## config.mk

```make
export PLATFORM = asap7
export DESIGN_NAME = timer_share_ctrl
export DESIGN_NICKNAME = d
export VERILOG_FILES = /design/src/rtl/timer_share_ctrl.sv
export SDC_FILE = /design/constraint.sdc
export NUM_CORES = 1
export LEC_CHECK = 0
export BUFFER_PORTS_ARGS = -buffer_cell BUFx2_ASAP7_75t_R
export CORE_UTILIZATION = 28
export CORNER = WC
export CTS_BUF_LIST = BUFx4_ASAP7_75t_R BUFx8_ASAP7_75t_R
export CTS_CLUSTER_DIAMETER = 25
export DETAILED_ROUTE_END_ITERATION = 10
export SLEW_MARGIN = 20
export SYNTH_ARGS = -nofsm -noshare
export SYNTH_HDL_FRONTEND = slang
export SYNTH_SLANG_ARGS = --single-unit
```

## constraint.sdc

```tcl
# times in ps, capacitances in fF
create_clock -name clk -period 1100 [get_ports clk]
set_input_delay 110 -clock clk [delete_from_list [all_inputs] [get_ports clk]]
set_output_delay 110 -clock clk [all_outputs]
set_load 5 [all_outputs]
```

## src/rtl/timer_share_ctrl.sv

```systemverilog
`default_nettype none
// ============================================================================
// Module   : timer_share_ctrl
// Purpose  : Round-robin scheduler sharing one external autoreset counter
//            among N_REQ requesters. The winner's limit is latched, the
//            counter is cleared, run until value == limit, and a one-cycle
//            done pulse tagged with the requester id is returned.
// Revision : 1.0 - initial release
// ----------------------------------------------------------------------------
// Parameters
//   N_REQ        number of requesters (2..8)
//   W            counter / limit width, must match the counter instance
// Ports
//   clk          clock, all state updates on posedge
//   rst          synchronous active-high reset
//   req_i        level request per requester, held until its done
//   req_limit_i  flattened limits, requester i at [i*W +: W]
//   grant_o      one-hot current owner of the counter, 0 when free
//   busy_o       counter owned
//   done_o       one-cycle pulse, interval finished
//   done_id_o    id of finished requester, holds between pulses
//   cnt_rst_o    to counter rst
//   cnt_en_o     to counter en
//   cnt_limit_o  to counter autoreset_limit
//   cnt_value_i  from counter value
// Build option
//   TSC_ABORT_EN defined: dropping the owner's request during LOAD/RUN
//   aborts the interval (no done) and clears the counter for one cycle.
// ============================================================================
module timer_share_ctrl #(
    parameter int N_REQ = 4,
    parameter int W     = 8
) (
    input  logic                       clk,
    input  logic                       rst,
    input  logic [N_REQ-1:0]           req_i,
    input  logic [N_REQ*W-1:0]         req_limit_i,
    output logic [N_REQ-1:0]           grant_o,
    output logic                       busy_o,
    output logic                       done_o,
    output logic [$clog2(N_REQ)-1:0]   done_id_o,
    output logic                       cnt_rst_o,
    output logic                       cnt_en_o,
    output logic [W-1:0]               cnt_limit_o,
    input  logic [W-1:0]               cnt_value_i
);

    localparam int IDW = $clog2(N_REQ);

    localparam logic [1:0] c_IDLE = 2'd0;
    localparam logic [1:0] c_LOAD = 2'd1;
    localparam logic [1:0] c_RUN  = 2'd2;
    localparam logic [1:0] c_DONE = 2'd3;

    localparam logic [IDW:0] c_NREQ = (IDW+1)'(N_REQ);

    logic [1:0]     state_q,   state_d;
    logic [IDW-1:0] ptr_q,     ptr_d;
    logic [IDW-1:0] id_q,      id_d;
    logic [IDW-1:0] done_id_q, done_id_d;
    logic [W-1:0]   lim_q,     lim_d;
    logic           abort_q,   abort_d;

    logic [2*N_REQ-1:0] w_req2;
    logic [N_REQ-1:0]   w_rot;
    logic [IDW:0]       w_sum;
    logic [IDW-1:0]     w_pick;
    logic [W-1:0]       w_pick_lim;
    logic               w_found;
    logic [IDW:0]       w_inc;
    logic [IDW-1:0]     w_ptr_next;
    logic [N_REQ-1:0]   w_onehot;
    logic               w_abort;

    // Rotate the request vector so bit 0 corresponds to requester ptr;
    // the lowest set bit of the rotated vector is then the round-robin winner.
    assign w_req2 = {req_i, req_i};
    assign w_rot  = N_REQ'(w_req2 >> ptr_q);
    assign w_found = |req_i;

    always_comb begin
        w_sum = '0;
        for (int k = N_REQ - 1; k >= 0; k--) begin
            if (w_rot[k]) begin
                w_sum = {1'b0, ptr_q} + (IDW+1)'(k);
            end
        end
        if (w_sum >= c_NREQ) begin
            w_sum = w_sum - c_NREQ;
        end
        w_pick = w_sum[IDW-1:0];
    end

    always_comb begin
        w_pick_lim = '0;
        for (int i = 0; i < N_REQ; i++) begin
            if (w_pick == IDW'(i)) begin
                w_pick_lim = req_limit_i[i*W +: W];
            end
        end
    end

    // (id + 1) mod N_REQ, valid for non-power-of-two N_REQ too
    assign w_inc      = {1'b0, id_q} + (IDW+1)'(1);
    assign w_ptr_next = (w_inc == c_NREQ) ? '0 : w_inc[IDW-1:0];

    assign w_onehot = N_REQ'(1) << id_q;

`ifdef TSC_ABORT_EN
    logic w_req_own;
    assign w_req_own = |(req_i & w_onehot);
    assign w_abort   = ((state_q == c_LOAD) || (state_q == c_RUN)) && !w_req_own;
`else
    assign w_abort   = 1'b0;
`endif

    // ------------------------------------------------------------------
    // State register
    // ------------------------------------------------------------------
    always_ff @(posedge clk) begin
        if (rst) begin
            state_q   <= c_IDLE;
            ptr_q     <= '0;
            id_q      <= '0;
            done_id_q <= '0;
            lim_q     <= '0;
            abort_q   <= 1'b0;
        end else begin
            state_q   <= state_d;
            ptr_q     <= ptr_d;
            id_q      <= id_d;
            done_id_q <= done_id_d;
            lim_q     <= lim_d;
            abort_q   <= abort_d;
        end
    end

    // ------------------------------------------------------------------
    // Next-state logic
    // ------------------------------------------------------------------
    always_comb begin
        state_d   = state_q;
        ptr_d     = ptr_q;
        id_d      = id_q;
        done_id_d = done_id_q;
        lim_d     = lim_q;
        abort_d   = 1'b0;
        case (state_q)
            c_IDLE: begin
                if (w_found) begin
                    state_d = c_LOAD;
                    id_d    = w_pick;
                    lim_d   = w_pick_lim;
                end
            end
            c_LOAD: begin
                if (w_abort) begin
                    state_d = c_IDLE;
                    ptr_d   = w_ptr_next;
                    abort_d = 1'b1;
                end else begin
                    state_d = c_RUN;
                end
            end
            c_RUN: begin
                if (w_abort) begin
                    state_d = c_IDLE;
                    ptr_d   = w_ptr_next;
                    abort_d = 1'b1;
                end else if (cnt_value_i == lim_q) begin
                    // Counter autoresets at this same edge.
                    state_d   = c_DONE;
                    done_id_d = id_q;
                end
            end
            c_DONE: begin
                state_d = c_IDLE;
                ptr_d   = w_ptr_next;
            end
            default: begin
                state_d = c_IDLE;
            end
        endcase
    end

    // ------------------------------------------------------------------
    // Output decode
    // ------------------------------------------------------------------
    always_comb begin
        grant_o     = '0;
        done_o      = 1'b0;
        cnt_en_o    = 1'b0;
        cnt_limit_o = '1;
        // rst is passed straight through so the counter clears with us;
        // abort_q clears it in the IDLE cycle after an aborted interval.
        cnt_rst_o   = rst | (state_q == c_LOAD) | abort_q;
        if (state_q != c_IDLE) begin
            grant_o     = w_onehot;
            cnt_limit_o = lim_q;
        end
        if (state_q == c_RUN) begin
            cnt_en_o = 1'b1;
        end
        if (state_q == c_DONE) begin
            done_o = 1'b1;
        end
    end

    assign busy_o    = |grant_o;
    assign done_id_o = done_id_q;

endmodule
`default_nettype wire
```

==> report_table.html, run 1 <==
<table>
<tr><th>Metric</th><th>Value</th></tr>
<tr><th colspan="2">Floorplan</th></tr>
<tr><td>Floorplan row count</td><td>28</td></tr>
<tr><td>Die X-Extent</td><td>9.86 µm</td></tr>
<tr><td>Die Y</td><td>9.86 µm</td></tr>
<tr><td>I/O pins</td><td>64</td></tr>
<tr><td>Initial standard-cell utilization of the core</td><td>0.292</td></tr>
<tr><td>Full die area</td><td>97.2 µm²</td></tr>
<tr><td>Area of the core region</td><td>59.2 µm²</td></tr>
<tr><th colspan="2">Finish</th></tr>
<tr><td>Final instance count without filler cells</td><td>253</td></tr>
<tr><td>Growth of design area from synthesis to finish</td><td>33.3%</td></tr>
<tr><td>N_diodes</td><td>0</td></tr>
<tr><td>Share of final-layout standard cells stronger than drive strength 1</td><td>0.518</td></tr>
<tr><td>Final net count</td><td>244</td></tr>
<tr><td>Sequential cell area</td><td>4.67 µm²</td></tr>
<tr><td>Number of fill cells</td><td>310</td></tr>
<tr><td>Commonest non-fill, non-tap cell in the layout</td><td>BUFx2_ASAP7_75t_R</td></tr>
<tr><td>Top library cells by usage in the layout, fill and taps aside</td><td>BUFx2_ASAP7_75t_R (63), DFFHQNx1_ASAP7_75t_R (16)</td></tr>
<tr><td>Multi-input combinational cell area</td><td>11.1 µm²</td></tr>
<tr><th colspan="2">Hold path</th></tr>
<tr><td>End point of the most critical hold path</td><td>state_q[0]</td></tr>
<tr><td>WHS Path Cells</td><td>2</td></tr>
<tr><td>Worst Min Path Start</td><td>rst</td></tr>
<tr><td>Kind of path behind the tightest hold check</td><td>input port to register</td></tr>
<tr><th colspan="2">Setup path</th></tr>
<tr><td>Worst Setup Path Type</td><td>register to output port</td></tr>
<tr><td>Startpoint kind of the worst setup timing path</td><td>register</td></tr>
<tr><td>Worst Path Arrival</td><td>431 ps</td></tr>
<tr><td>Cell family with the largest share of critical-path delay</td><td>buffers and inverters</td></tr>
<tr><td>Critical Path Sink Type</td><td>output port</td></tr>
<tr><td>Largest stage delay on the critical path</td><td>113 ps</td></tr>
<tr><td>Data required, critical path</td><td>990 ps</td></tr>
<tr><td>Critical path buffer and inverter count</td><td>2</td></tr>
<tr><td>RR Startpoint</td><td>lim_q[3]</td></tr>
<tr><td>Standard cell with the maximum stage delay on the critical path</td><td>DFFHQNx1_ASAP7_75t_R</td></tr>
<tr><td>Worst r2r path cells</td><td>6</td></tr>
<tr><td>Terminus of the critical flop-to-flop path</td><td>done_id_o[0]</td></tr>
<tr><td>Ordered cell list for the critical path</td><td>AND2x2, INVx1, AND3x1, BUFx2</td></tr>
<tr><td>Setup slack of the worst register-to-register path</td><td>667 ps</td></tr>
<tr><td>Largest fanout on the critical path</td><td>13</td></tr>
<tr><th colspan="2">Clock network</th></tr>
<tr><td>Maximum buffer depth of the clock tree</td><td>2</td></tr>
<tr><td>Max H-tree Level</td><td>1</td></tr>
<tr><td>Number of buffers created by CTS</td><td>3</td></tr>
<tr><td>Number of gates given a new drive strength after cts</td><td>0</td></tr>
<tr><td>Clock transition at the registers of the reported paths</td><td>29 ps</td></tr>
<tr><td>Cell at the root of the clock tree</td><td>BUFx4_ASAP7_75t_R</td></tr>
<tr><td>Clock tree from TritonCTS</td><td>done</td></tr>
<tr><td>Clock insertion delay at the later pin of the skew report</td><td>71 ps</td></tr>
<tr><td>Total of hold buffers inserted after clock tree synthesis</td><td>0</td></tr>
<tr><td>Number of clock sinks</td><td>16</td></tr>
<tr><td>Post-CTS setup repair buffer count</td><td>0</td></tr>
<tr><th colspan="2">STA</th></tr>
<tr><td>Endpoints failing hold</td><td>0</td></tr>
<tr><td>Worst setup skew after layout</td><td>3.04 ps</td></tr>
<tr><td>Worst hold slack</td><td>81.2 ps</td></tr>
<tr><td>Headroom to the max-slew limit</td><td>0.444</td></tr>
<tr><td>Share of the cycle needed by the critical path after routing</td><td>0.492</td></tr>
<tr><td>Fin. max-slew vios</td><td>0</td></tr>
<tr><td>Transition at the pin with the smallest max-transition slack</td><td>178 ps</td></tr>
<tr><td>Unrepaired setup endpoints after global routing</td><td>no</td></tr>
<tr><td>Final-report setup violation count</td><td>0</td></tr>
<tr><td>Setup TNS</td><td>0 ps</td></tr>
<tr><td>Highest achievable clock rate</td><td>1850 MHz</td></tr>
<tr><td>Minimum period implied by the final worst setup slack</td><td>541 ps</td></tr>
<tr><th colspan="2">Yosys</th></tr>
<tr><td>Seq/Total Area, Yosys</td><td>0.270</td></tr>
<tr><td>Netlist area before placement</td><td>17.3 µm²</td></tr>
<tr><td>Mapped Cells</td><td>141</td></tr>
<tr><td>Count of state elements after synthesis</td><td>16</td></tr>
<tr><td>Count of yosys warnings during synthesis</td><td>1</td></tr>
<tr><td>Syn Nets</td><td>187</td></tr>
<tr><td>Count of different cell masters after synthesis</td><td>21</td></tr>
<tr><td>Average size of a mapped cell</td><td>0.123 µm²</td></tr>
<tr><th colspan="2">Power</th></tr>
<tr><td>Reported leakage power</td><td>259 nW</td></tr>
<tr><td>Power density over the cells</td><td>2220 nW/µm²</td></tr>
<tr><td>Worst vdd rail ir drop</td><td>0.000425 V</td></tr>
<tr><th colspan="2">Detailed routing</th></tr>
<tr><td>DRT Pass-1 Iters</td><td>3</td></tr>
<tr><td>Antenna Nets Post-Route</td><td>0</td></tr>
<tr><td>Post-detailed-routing wire length</td><td>407 µm</td></tr>
<tr><td>Remaining DRCs</td><td>0</td></tr>
<tr><td>Average wire per cell in the routed design</td><td>1.61 µm</td></tr>
<tr><td>Number of DRC violations after detailed-routing iteration 0</td><td>23</td></tr>
<tr><td>Routed wl M3</td><td>150 µm</td></tr>
<tr><td>Wire length on M4</td><td>45 µm</td></tr>
<tr><td>Total routed wire length on the M2 layer</td><td>175 µm</td></tr>
<tr><td>Avg Vias per Cell</td><td>5.80</td></tr>
<tr><td>Number of vias after detailed routing</td><td>1468</td></tr>
<tr><th colspan="2">Global routing</th></tr>
<tr><td>Leftover overflow at the end of global routing</td><td>0</td></tr>
<tr><td>Global-route wire length before repair</td><td>645 µm</td></tr>
<tr><td>Number of global-route vias before repair</td><td>1421</td></tr>
<tr><td>Tot GR Track Use</td><td>0.0513</td></tr>
<tr><td>Pin count of the biggest net entering global routing</td><td>14</td></tr>
<tr><th colspan="2">Placed design</th></tr>
<tr><td># port buffers</td><td>63</td></tr>
<tr><td>Final Wtd Congestion</td><td>0.503</td></tr>
<tr><td>Half-perimeter wire length after placement</td><td>344 µm</td></tr>
<tr><td>Number of cells after detailed placement</td><td>249</td></tr>
<tr><th colspan="2">Outcome</th></tr>
<tr><td>Run status</td><td>finished, final reports clean</td></tr>
<tr><th colspan="2">Run</th></tr>
<tr><td>Maximum Capacitance Violations</td><td>0</td></tr>
</table>
==> logic make-up after synthesis <==
group | after synthesis | synth area share
xor+xnor | 9 | 0.0868
flops | 16 | 0.270
buf+inv | 24 | 0.0876
simple gates | 49 | 0.251
compound gates | 43 | 0.305
==> layout make-up <==
type / count / area share
Multi-Input combinational cell: 101 / 0.482
Sequential cell: 16 / 0.202
Timing Repair Buffer: 63 / 0.199
Tap cell: 56 / 0.0708
Inverter: 13 / 0.0247
Clock buffer: 4 / 0.0209
==> how the worst max path moves through the flow <==
stage | cells past startpoint | startpoint | endpoint
2_1_floorplan | 7 | cnt_value_i[3] | done_id_o[0]
3_3_place_gp | 7 | cnt_value_i[5] | done_id_o[0]
3_5_place_dp | 7 | cnt_value_i[3] | done_id_o[0]
4_1_cts | 4 | state_q[1] | grant_o[1]
5_1_grt | 4 | state_q[1] | grant_o[1]
6_report | 4 | state_q[1] | grant_o[1]
==> sequential cells by signal (all words and copies together) (netlist names) <==
register   flops
done_id_o      2
id_q           2
lim_q          8
ptr_q          2
state_q        2
==> worst reg2reg max path: stages (launching register included) <==
cell,delay [ps]
DFFHQNx1_ASAP7_75t_R,103
XNOR2x1_ASAP7_75t_R,42
OR4x1_ASAP7_75t_R,60
OR4x1_ASAP7_75t_R,59
OR4x1_ASAP7_75t_R,85
NAND2x1_ASAP7_75t_R,25
OA211x2_ASAP7_75t_R,41
==> metal layers <==
| metal | global-route usage | vias to the layer above | part of all wire |
|---|---|---|---|
| M1 | - | 603 | - |
| M2 | 0.121 | 732 | 0.43 |
| M3 | 0.0746 | 101 | 0.37 |
| M4 | 0.0254 | 32 | 0.11 |
| M5 | 0.0364 | 0 | 0.088 |
| M6 | 0 | 0 | 0 |
| M7 | 0 | - | 0 |
==> synthesized netlist by cell type, drive strengths merged <==
cell type  instances  share of area
AO222              8          0.081
AO21              13          0.066
DFFHQN            16           0.27
NOR2              13          0.066
BUF               11          0.055
OA21               2          0.012
AND3               5          0.025
OR3                1         0.0051
INV               13          0.033
AOI22              1         0.0084
OR4                4          0.024
NAND2             13          0.066
AO22               8          0.061
AO221              2          0.017
OA211              7          0.047
AOI21              1         0.0067
AND2              13          0.066
OAI21              1         0.0067
XNOR2              9          0.087
==> per-stage QoR <==
| stage | util | total power [mW] | setup slack (ps) | instance area [µm²] |
|---|---|---|---|---|
| 4_1_cts | 0.390 | 0.0517 | 558 | 23.1 |
| 3_3_place_gp | 0.382 | 0.0416 | 639 | 22.6 |
| 5_1_grt | 0.390 | 0.0531 | 545 | 23.1 |
| 2_1_floorplan | - | 0.0361 | 656 | 17.3 |
| 3_5_place_dp | 0.382 | 0.0416 | 633 | 22.6 |
| 6_report | 0.390 | 0.0513 | 559 | 23.1 |
==> power by group <==
group	switching, mW	leakage [nW]	internal [mW]
registers	0.00220	43.4	0.0162
clock network	0.00416	8.25	0.00622
logic	0.0116	208	0.0107
total	0.0179	259	0.0331
Power figures use the tool's default switching activity.
==> run 2, diff against run 1 <==
==> constraint.sdc (replaced) <==
# times in ps, capacitances in fF
create_clock -name clk -period 530 [get_ports clk]
set_input_delay 53 -clock clk [delete_from_list [all_inputs] [get_ports clk]]
set_output_delay 53 -clock clk [all_outputs]
set_load 5 [all_outputs]
==> run 2 against run 1 <==
Compared with the run above: global-route usage decreased by 0.13 points; combinational power increased by 110%; via count increased by 1.1%; flip-flop and latch count unchanged; sequential share of layout area increased by 0.090 points; critical path depth unchanged.
==> report_table.html, run 2 (same netlist as run 1, synthesis figures left out) <==
<table>
<tr><th>Metric</th><th>Value</th></tr>
<tr><th colspan="2">Finish</th></tr>
<tr><td>Number of fill cells</td><td>321 (+3.5%)</td></tr>
<tr><td>Share of final-layout standard cells stronger than drive strength 1</td><td>0.518 (unchanged)</td></tr>
<tr><td>Growth of design area from synthesis to finish</td><td>32.7%</td></tr>
<tr><td>Final instance count without filler cells</td><td>253 (unchanged)</td></tr>
<tr><td>Flip-flop count of the largest register after layout</td><td>8 (unchanged)</td></tr>
<tr><td>Final net count</td><td>245 (+0.41%)</td></tr>
<tr><td>Top library cells by usage in the layout, fill and taps aside</td><td>BUFx2_ASAP7_75t_R (64), DFFHQNx1_ASAP7_75t_R (16)</td></tr>
<tr><td>N_diodes</td><td>0 (unchanged)</td></tr>
<tr><td>Fin area</td><td>23.0 µm² (-0.44%)</td></tr>
<tr><td>Commonest non-fill, non-tap cell in the layout</td><td>BUFx2_ASAP7_75t_R</td></tr>
<tr><td>Largest Register</td><td>lim_q</td></tr>
<tr><th colspan="2">Power</th></tr>
<tr><td>Worst vdd rail ir drop</td><td>0.000854 V (+100%)</td></tr>
<tr><td>Power after layout</td><td>101 µW (+96%)</td></tr>
<tr><td>Power density over the cells</td><td>4380 nW/µm² (+97%)</td></tr>
<tr><td>Reported leakage power</td><td>257 nW (-0.83%)</td></tr>
<tr><th colspan="2">Global routing</th></tr>
<tr><td>Tot GR Track Use</td><td>0.0500 (-0.00133)</td></tr>
<tr><td>M2 layer usage reported by global route</td><td>0.117 (-0.00316)</td></tr>
<tr><td>Number of global-route vias before repair</td><td>1413 (-0.56%)</td></tr>
<tr><td>Global-route wire length before repair</td><td>631 µm (-2.2%)</td></tr>
<tr><td>Most congested layer reported by global routing</td><td>M2</td></tr>
<tr><td>Pin count of the biggest net entering global routing</td><td>14 (unchanged)</td></tr>
<tr><td>Leftover overflow at the end of global routing</td><td>0 (unchanged)</td></tr>
<tr><td>GR M3 Demand/Resource</td><td>0.0698 (-0.00478)</td></tr>
<tr><td>Global-route track usage on M4</td><td>0.0270 (+0.00166)</td></tr>
<tr><th colspan="2">Setup path</th></tr>
<tr><td>Critical path buffer and inverter count</td><td>2 (unchanged)</td></tr>
<tr><td>Standard cell with the maximum stage delay on the critical path</td><td>DFFHQNx1_ASAP7_75t_R</td></tr>
<tr><td>Cell family with the largest share of critical-path delay</td><td>buffers and inverters</td></tr>
<tr><td>Largest stage delay on the critical path</td><td>98 ps (-15 ps)</td></tr>
<tr><td>Startpoint kind of the worst setup timing path</td><td>register</td></tr>
<tr><td>Worst Path Arrival</td><td>409 ps (-23 ps)</td></tr>
<tr><td>Worst Setup Path Type</td><td>register to output port</td></tr>
<tr><td>Critical Path Sink Type</td><td>output port</td></tr>
<tr><td>Largest fanout on the critical path</td><td>13 (unchanged)</td></tr>
<tr><td>Data required, critical path</td><td>477 ps (-513 ps)</td></tr>
<tr><td>Ordered cell list for the critical path</td><td>AND2x2, INVx1, AND3x1, BUFx2</td></tr>
<tr><th colspan="2">Outcome</th></tr>
<tr><td>Run status</td><td>finished, final reports clean</td></tr>
<tr><th colspan="2">STA</th></tr>
<tr><td>Transition at the pin with the smallest max-transition slack</td><td>175 ps (-2.97 ps)</td></tr>
<tr><td>Worst hold slack</td><td>25.4 ps (-55.8 ps)</td></tr>
<tr><td>Worst setup skew after layout</td><td>3.74 ps (+0.699 ps)</td></tr>
<tr><td>Setup TNS</td><td>0 ps (unchanged)</td></tr>
<tr><td>Share of the cycle needed by the critical path after routing</td><td>0.871</td></tr>
<tr><td>Final-report setup violation count</td><td>0 (unchanged)</td></tr>
<tr><td>Endpoints failing hold</td><td>0 (unchanged)</td></tr>
<tr><td>Fin. max-slew vios</td><td>0 (unchanged)</td></tr>
<tr><td>Highest achievable clock rate</td><td>2170 MHz</td></tr>
<tr><td>Unrepaired setup endpoints after global routing</td><td>no</td></tr>
<tr><td>Minimum period implied by the final worst setup slack</td><td>462 ps</td></tr>
<tr><td>Headroom to the max-slew limit</td><td>0.453 (+0.00928)</td></tr>
<tr><th colspan="2">Clock network</th></tr>
<tr><td>Number of clock sinks</td><td>16 (unchanged)</td></tr>
<tr><td>Max H-tree Level</td><td>1 (unchanged)</td></tr>
<tr><td>Number of gates given a new drive strength after cts</td><td>0 (unchanged)</td></tr>
<tr><td>Post-CTS setup repair buffer count</td><td>0 (unchanged)</td></tr>
<tr><td>Clock tree from TritonCTS</td><td>done</td></tr>
<tr><td>Number of buffers created by CTS</td><td>3 (unchanged)</td></tr>
<tr><td>Clock insertion delay at the later pin of the skew report</td><td>70 ps (about the same)</td></tr>
<tr><td>Total of hold buffers inserted after clock tree synthesis</td><td>0 (unchanged)</td></tr>
<tr><td>Clock transition at the registers of the reported paths</td><td>28 ps (about the same)</td></tr>
<tr><td>Maximum buffer depth of the clock tree</td><td>2 (unchanged)</td></tr>
<tr><td>Cell at the root of the clock tree</td><td>BUFx4_ASAP7_75t_R</td></tr>
<tr><th colspan="2">Run</th></tr>
<tr><td>Maximum Capacitance Violations</td><td>0 (unchanged)</td></tr>
<tr><th colspan="2">Placed design</th></tr>
<tr><td>Number of cells after detailed placement</td><td>250 (+0.40%)</td></tr>
<tr><td>Final Wtd Congestion</td><td>0.517 (+2.8%)</td></tr>
<tr><td>Half-perimeter wire length after placement</td><td>340 µm (-1.2%)</td></tr>
<tr><td># port buffers</td><td>63 (unchanged)</td></tr>
<tr><td>Total cell area at the placement stage</td><td>22.7 µm² (+0.32%)</td></tr>
<tr><th colspan="2">Floorplan</th></tr>
<tr><td>Initial standard-cell utilization of the core</td><td>0.292 (unchanged)</td></tr>
<tr><td>Die Y</td><td>9.86 µm (unchanged)</td></tr>
<tr><td>Die X-Extent</td><td>9.86 µm (unchanged)</td></tr>
<tr><td>Floorplan row count</td><td>28 (unchanged)</td></tr>
<tr><td>Area of the core region</td><td>59.2 µm² (unchanged)</td></tr>
<tr><td>Full die area</td><td>97.2 µm² (unchanged)</td></tr>
<tr><td>I/O pins</td><td>64 (unchanged)</td></tr>
<tr><th colspan="2">Detailed routing</th></tr>
<tr><td>Antenna Nets Post-Route</td><td>0 (unchanged)</td></tr>
<tr><td>DRT Pass-1 Iters</td><td>2 (-1)</td></tr>
<tr><td>Average wire per cell in the routed design</td><td>1.60 µm (-0.49%)</td></tr>
<tr><td>Post-detailed-routing wire length</td><td>405 µm (-0.49%)</td></tr>
<tr><td>Avg Vias per Cell</td><td>5.87 (+1.1%)</td></tr>
<tr><td>Remaining DRCs</td><td>0 (unchanged)</td></tr>
<tr><td>Number of vias after detailed routing</td><td>1484 (+1.1%)</td></tr>
<tr><td>Number of DRC violations after detailed-routing iteration 0</td><td>67 (+190%)</td></tr>
<tr><th colspan="2">Hold path</th></tr>
<tr><td>Kind of path behind the tightest hold check</td><td>input port to register</td></tr>
</table>
==> run 2: changes by cell type in the layout (fill, tap and decap cells not counted) <==
cell / before / now
BUFx2_ASAP7_75t_R: 63 / 64
BUFx8_ASAP7_75t_R: 1 / 0
==> run 2: worst paths after layout <==
path | startpoint | to | slack [ps] | cells after the start
max | state_q[0] | grant_o[3] | 68 | 4
max reg2reg | lim_q[5] | done_id_o[1] | 94 | 6
min | rst | state_q[0] | 25 | 2
min reg2reg | done_id_o[0] | done_id_o[0] | 126 | 2
==> run 2: layer usage <==
layer	up-vias	share of wire	wire, µm
M4	33	0.12	47
M7	-	0	0
M3	89	0.35	141
M5	0	0.091	37
M6	0	0	0
M2	758	0.44	178
M1	604	-	-
==> run 2: per-stage QoR <==
step,utilization,setup slack [ps]
global route,0.388,53.2
finish,0.388,68.3
global placement,0.383,102
floorplan,-,87.4
detailed placement,0.383,96.3
CTS,0.388,66.7
==> run 2: worst register-to-register path: cells and delay by family (launching register included) <==
family	cells	stage delay, ps
flip-flops	1	102
AO/OA/AOI/OAI	1	42
AND/OR/NAND/NOR	4	233
XOR/XNOR	1	43
==> run 2: final cells by class <==
type	count	area, µm²	share of cell area
inverter	13	0.569	0.0248
multi-input combinational	101	11.1	0.484
timing repair buffer	64	4.67	0.203
clock buffer	3	0.306	0.0133
sequential	16	4.67	0.203
tap	56	1.63	0.0711
==> run 2: power breakdown <==
group          total, mW  switching, mW  internal [mW]
clock network     0.0157        0.00771        0.00798
logic             0.0469         0.0244         0.0223
registers         0.0380        0.00421         0.0337
total              0.101         0.0363         0.0640
==> run 3, diff against run 2 <==
--- a/config.mk
+++ b/config.mk
@@ -6,11 +6,12 @@
 export NUM_CORES = 1
 export LEC_CHECK = 0
 export BUFFER_PORTS_ARGS = -buffer_cell BUFx2_ASAP7_75t_R
-export CORE_UTILIZATION = 28
+export CORE_UTILIZATION = 49
 export CORNER = WC
 export CTS_BUF_LIST = BUFx4_ASAP7_75t_R BUFx8_ASAP7_75t_R
 export CTS_CLUSTER_DIAMETER = 25
 export DETAILED_ROUTE_END_ITERATION = 10
+export PLACE_DENSITY = 0.83
 export SLEW_MARGIN = 20
 export SYNTH_ARGS = -nofsm -noshare
 export SYNTH_HDL_FRONTEND = slang
==> run 3 against run 2 <==
Compared with the run above: die area shrank 35%; global-route usage grew 2.7 points; utilization grew 29 points; largest power group unchanged; clock skew grew 1.2 ps; maximum frequency shrank 5.7%; sequential power is essentially flat; worst setup slack lost 28 ps; sequential share of layout area grew 0.27 points.
==> report_table.html, run 3 (same netlist as run 1, synthesis figures left out) <==
<table>
<tr><th>Metric</th><th>Value</th></tr>
<tr><th colspan="2">Floorplan</th></tr>
<tr><td>Floorplan row count</td><td>21 (-25%)</td></tr>
<tr><td>Die Y</td><td>7.94 µm (-19%)</td></tr>
<tr><td>Area of the core region</td><td>33.4 µm² (-44%)</td></tr>
<tr><td>Initial standard-cell utilization of the core</td><td>0.519 (+0.226)</td></tr>
<tr><td>I/O pins</td><td>64 (unchanged)</td></tr>
<tr><td>Full die area</td><td>63.1 µm² (-35%)</td></tr>
<tr><td>Die X-Extent</td><td>7.94 µm (-19%)</td></tr>
<tr><th colspan="2">STA</th></tr>
<tr><td>Minimum period implied by the final worst setup slack</td><td>490 ps (+27.9 ps)</td></tr>
<tr><td>Final Worst Setup Slack</td><td>40.4 ps (-27.9 ps)</td></tr>
<tr><td>Transition at the pin with the smallest max-transition slack</td><td>179 ps (+3.90 ps)</td></tr>
<tr><td>Setup TNS</td><td>0 ps (unchanged)</td></tr>
<tr><td>Unrepaired setup endpoints after global routing</td><td>no</td></tr>
<tr><td>Endpoints failing hold</td><td>0 (unchanged)</td></tr>
<tr><td>Share of the cycle needed by the critical path after routing</td><td>0.924 (+0.0526)</td></tr>
<tr><td>Worst setup skew after layout</td><td>4.89 ps (+1.16 ps)</td></tr>
<tr><td>Headroom to the max-slew limit</td><td>0.441 (-0.0122)</td></tr>
<tr><td>Highest achievable clock rate</td><td>2040 MHz (-5.7%)</td></tr>
<tr><td>Final-report setup violation count</td><td>0 (unchanged)</td></tr>
<tr><td>Fin. max-slew vios</td><td>0 (unchanged)</td></tr>
<tr><th colspan="2">Detailed routing</th></tr>
<tr><td>Highest metal used</td><td>M5</td></tr>
<tr><td>Remaining DRCs</td><td>0 (unchanged)</td></tr>
<tr><td>Total routed wire length on the M2 layer</td><td>136 µm (-24%)</td></tr>
<tr><td>Average wire per cell in the routed design</td><td>1.59 µm (-0.68%)</td></tr>
<tr><td>Antenna Nets Post-Route</td><td>0 (unchanged)</td></tr>
<tr><td>Routed wl M3</td><td>163 µm (+16%)</td></tr>
<tr><td>Avg Vias per Cell</td><td>6.13 (+4.6%)</td></tr>
<tr><td>Number of vias after detailed routing</td><td>1466 (-1.2%)</td></tr>
<tr><td>DRT Pass-1 Iters</td><td>2 (unchanged)</td></tr>
<tr><td>Wire length on M4</td><td>56 µm (+19%)</td></tr>
<tr><td>Post-detailed-routing wire length</td><td>380 µm (-6.2%)</td></tr>
<tr><td>Number of DRC violations after detailed-routing iteration 0</td><td>8 (-88%)</td></tr>
<tr><th colspan="2">Power</th></tr>
<tr><td>Reported leakage power</td><td>259 nW (+0.84%)</td></tr>
<tr><td>Power density over the cells</td><td>4670 nW/µm² (+6.7%)</td></tr>
<tr><td>Worst vdd rail ir drop</td><td>0.00347 V (+310%)</td></tr>
<tr><td>Power after layout</td><td>106 µW (+5.3%)</td></tr>
<tr><th colspan="2">Clock network</th></tr>
<tr><td>Cell at the root of the clock tree</td><td>BUFx4_ASAP7_75t_R</td></tr>
<tr><td>Post-CTS setup repair buffer count</td><td>0 (unchanged)</td></tr>
<tr><td>Clock insertion delay at the later pin of the skew report</td><td>72 ps (+2 ps)</td></tr>
<tr><td>Clock tree from TritonCTS</td><td>done</td></tr>
<tr><td>Number of buffers created by CTS</td><td>3 (unchanged)</td></tr>
<tr><td>Maximum buffer depth of the clock tree</td><td>2 (unchanged)</td></tr>
<tr><td>Max H-tree Level</td><td>1 (unchanged)</td></tr>
<tr><td>Clock transition at the registers of the reported paths</td><td>30 ps (+2 ps)</td></tr>
<tr><td>Number of clock sinks</td><td>16 (unchanged)</td></tr>
<tr><td>Number of gates given a new drive strength after cts</td><td>0 (unchanged)</td></tr>
<tr><td>Total of hold buffers inserted after clock tree synthesis</td><td>0 (unchanged)</td></tr>
<tr><th colspan="2">Global routing</th></tr>
<tr><td>Pin count of the biggest net entering global routing</td><td>14 (unchanged)</td></tr>
<tr><td>Number of global-route vias before repair</td><td>1455 (+3.0%)</td></tr>
<tr><td>Global-route wire length before repair</td><td>603 µm (-4.4%)</td></tr>
<tr><td>Tot GR Track Use</td><td>0.0765 (+0.0266)</td></tr>
<tr><td>Leftover overflow at the end of global routing</td><td>0 (unchanged)</td></tr>
<tr><th colspan="2">Setup path</th></tr>
<tr><td>Worst Setup Path Type</td><td>register to output port</td></tr>
<tr><td>Startpoint kind of the worst setup timing path</td><td>register</td></tr>
<tr><td>Critical Path Sink Type</td><td>output port</td></tr>
<tr><td>Largest fanout on the critical path</td><td>13 (unchanged)</td></tr>
<tr><td>Worst Path Arrival</td><td>437 ps (+28 ps)</td></tr>
<tr><td>Data required, critical path</td><td>477 ps (about the same)</td></tr>
<tr><td>Setup slack of the worst register-to-register path</td><td>98 ps (+3 ps)</td></tr>
<tr><th colspan="2">Placed design</th></tr>
<tr><td>Pre-CTS WS</td><td>96.1 ps (-0.261 ps)</td></tr>
<tr><td>Half-perimeter wire length after placement</td><td>330 µm (-2.9%)</td></tr>
<tr><td>Final Wtd Congestion</td><td>0.491 (-5.0%)</td></tr>
<tr><td># port buffers</td><td>63 (unchanged)</td></tr>
<tr><th colspan="2">Finish</th></tr>
<tr><td>Growth of design area from synthesis to finish</td><td>30.9%</td></tr>
<tr><td>Flip-flop count of the largest register after layout</td><td>8 (unchanged)</td></tr>
<tr><td>Fin util</td><td>0.679 (+0.291)</td></tr>
<tr><td>Final net count</td><td>244 (-0.41%)</td></tr>
<tr><td>Top library cells by usage in the layout, fill and taps aside</td><td>BUFx2_ASAP7_75t_R (63), DFFHQNx1_ASAP7_75t_R (16)</td></tr>
<tr><td>Commonest non-fill, non-tap cell in the layout</td><td>BUFx2_ASAP7_75t_R</td></tr>
<tr><td>Share of final-layout standard cells stronger than drive strength 1</td><td>0.518 (unchanged)</td></tr>
<tr><td>N_diodes</td><td>0 (unchanged)</td></tr>
<tr><td>Largest Register</td><td>lim_q</td></tr>
<tr><th colspan="2">Outcome</th></tr>
<tr><td>Run status</td><td>finished, final reports clean</td></tr>
<tr><th colspan="2">Hold path</th></tr>
<tr><td>Kind of path behind the tightest hold check</td><td>input port to register</td></tr>
<tr><th colspan="2">Run</th></tr>
<tr><td>Maximum Capacitance Violations</td><td>0 (unchanged)</td></tr>
</table>
==> run 3: cell types whose count changed in the layout (fill, tap and decap cells not counted) <==
cell,before,now
BUFx2_ASAP7_75t_R,64,63
BUFx8_ASAP7_75t_R,0,1
==> run 3: layer usage <==
metal  up-vias  GRT usage
M4          28     0.0496
M3         108      0.145
M2         727      0.149
M7           -          0
M6           0          0
M1         603          -
M5           0     0.0343
==> run 3: layout make-up <==
type | count | area (µm²)
multi-input cells | 101 | 11.1
fillers | 179 | 10.7
inverters | 13 | 0.569
repair buffers | 63 | 4.59
well taps | 42 | 1.22
clock buffers | 4 | 0.481
flip-flops and latches | 16 | 4.67
==> run 3: critical path, cell delays in order, from the launching register on <==
cell                  delay [ps]
DFFHQNx1_ASAP7_75t_R         116
AND2x2_ASAP7_75t_R            59
INVx1_ASAP7_75t_R             87
AND3x1_ASAP7_75t_R            57
BUFx2_ASAP7_75t_R             44
==> run 3: metrics by stage <==
stage / area, µm² / hold slack [ps] / std cells
finish: 22.7 / 21.2 / 239
global route: 22.7 / 22.2 / 239
CTS: 22.7 / 20.5 / 239
detailed placement: 22.2 / 101 / 235
global placement: 22.2 / 102 / 235
floorplan: 17.3 / 82.7 / 141
==> run 3: worst paths after layout <==
kind | startpoint | to | depth (start not counted)
worst min register to register | done_id_o[0] | done_id_o[0] | 2
worst min-delay path | rst | state_q[0] | 2
worst max-delay path | state_q[1] | grant_o[3] | 4
worst max register to register | lim_q[5] | done_id_o[0] | 6
==> run 3: power breakdown <==
part / internal (mW) / switching [mW] / leakage [nW]
sequential: 0.0337 / 0.00456 / 43.4
clock: 0.0129 / 0.00844 / 8.25
combinational: 0.0221 / 0.0239 / 208
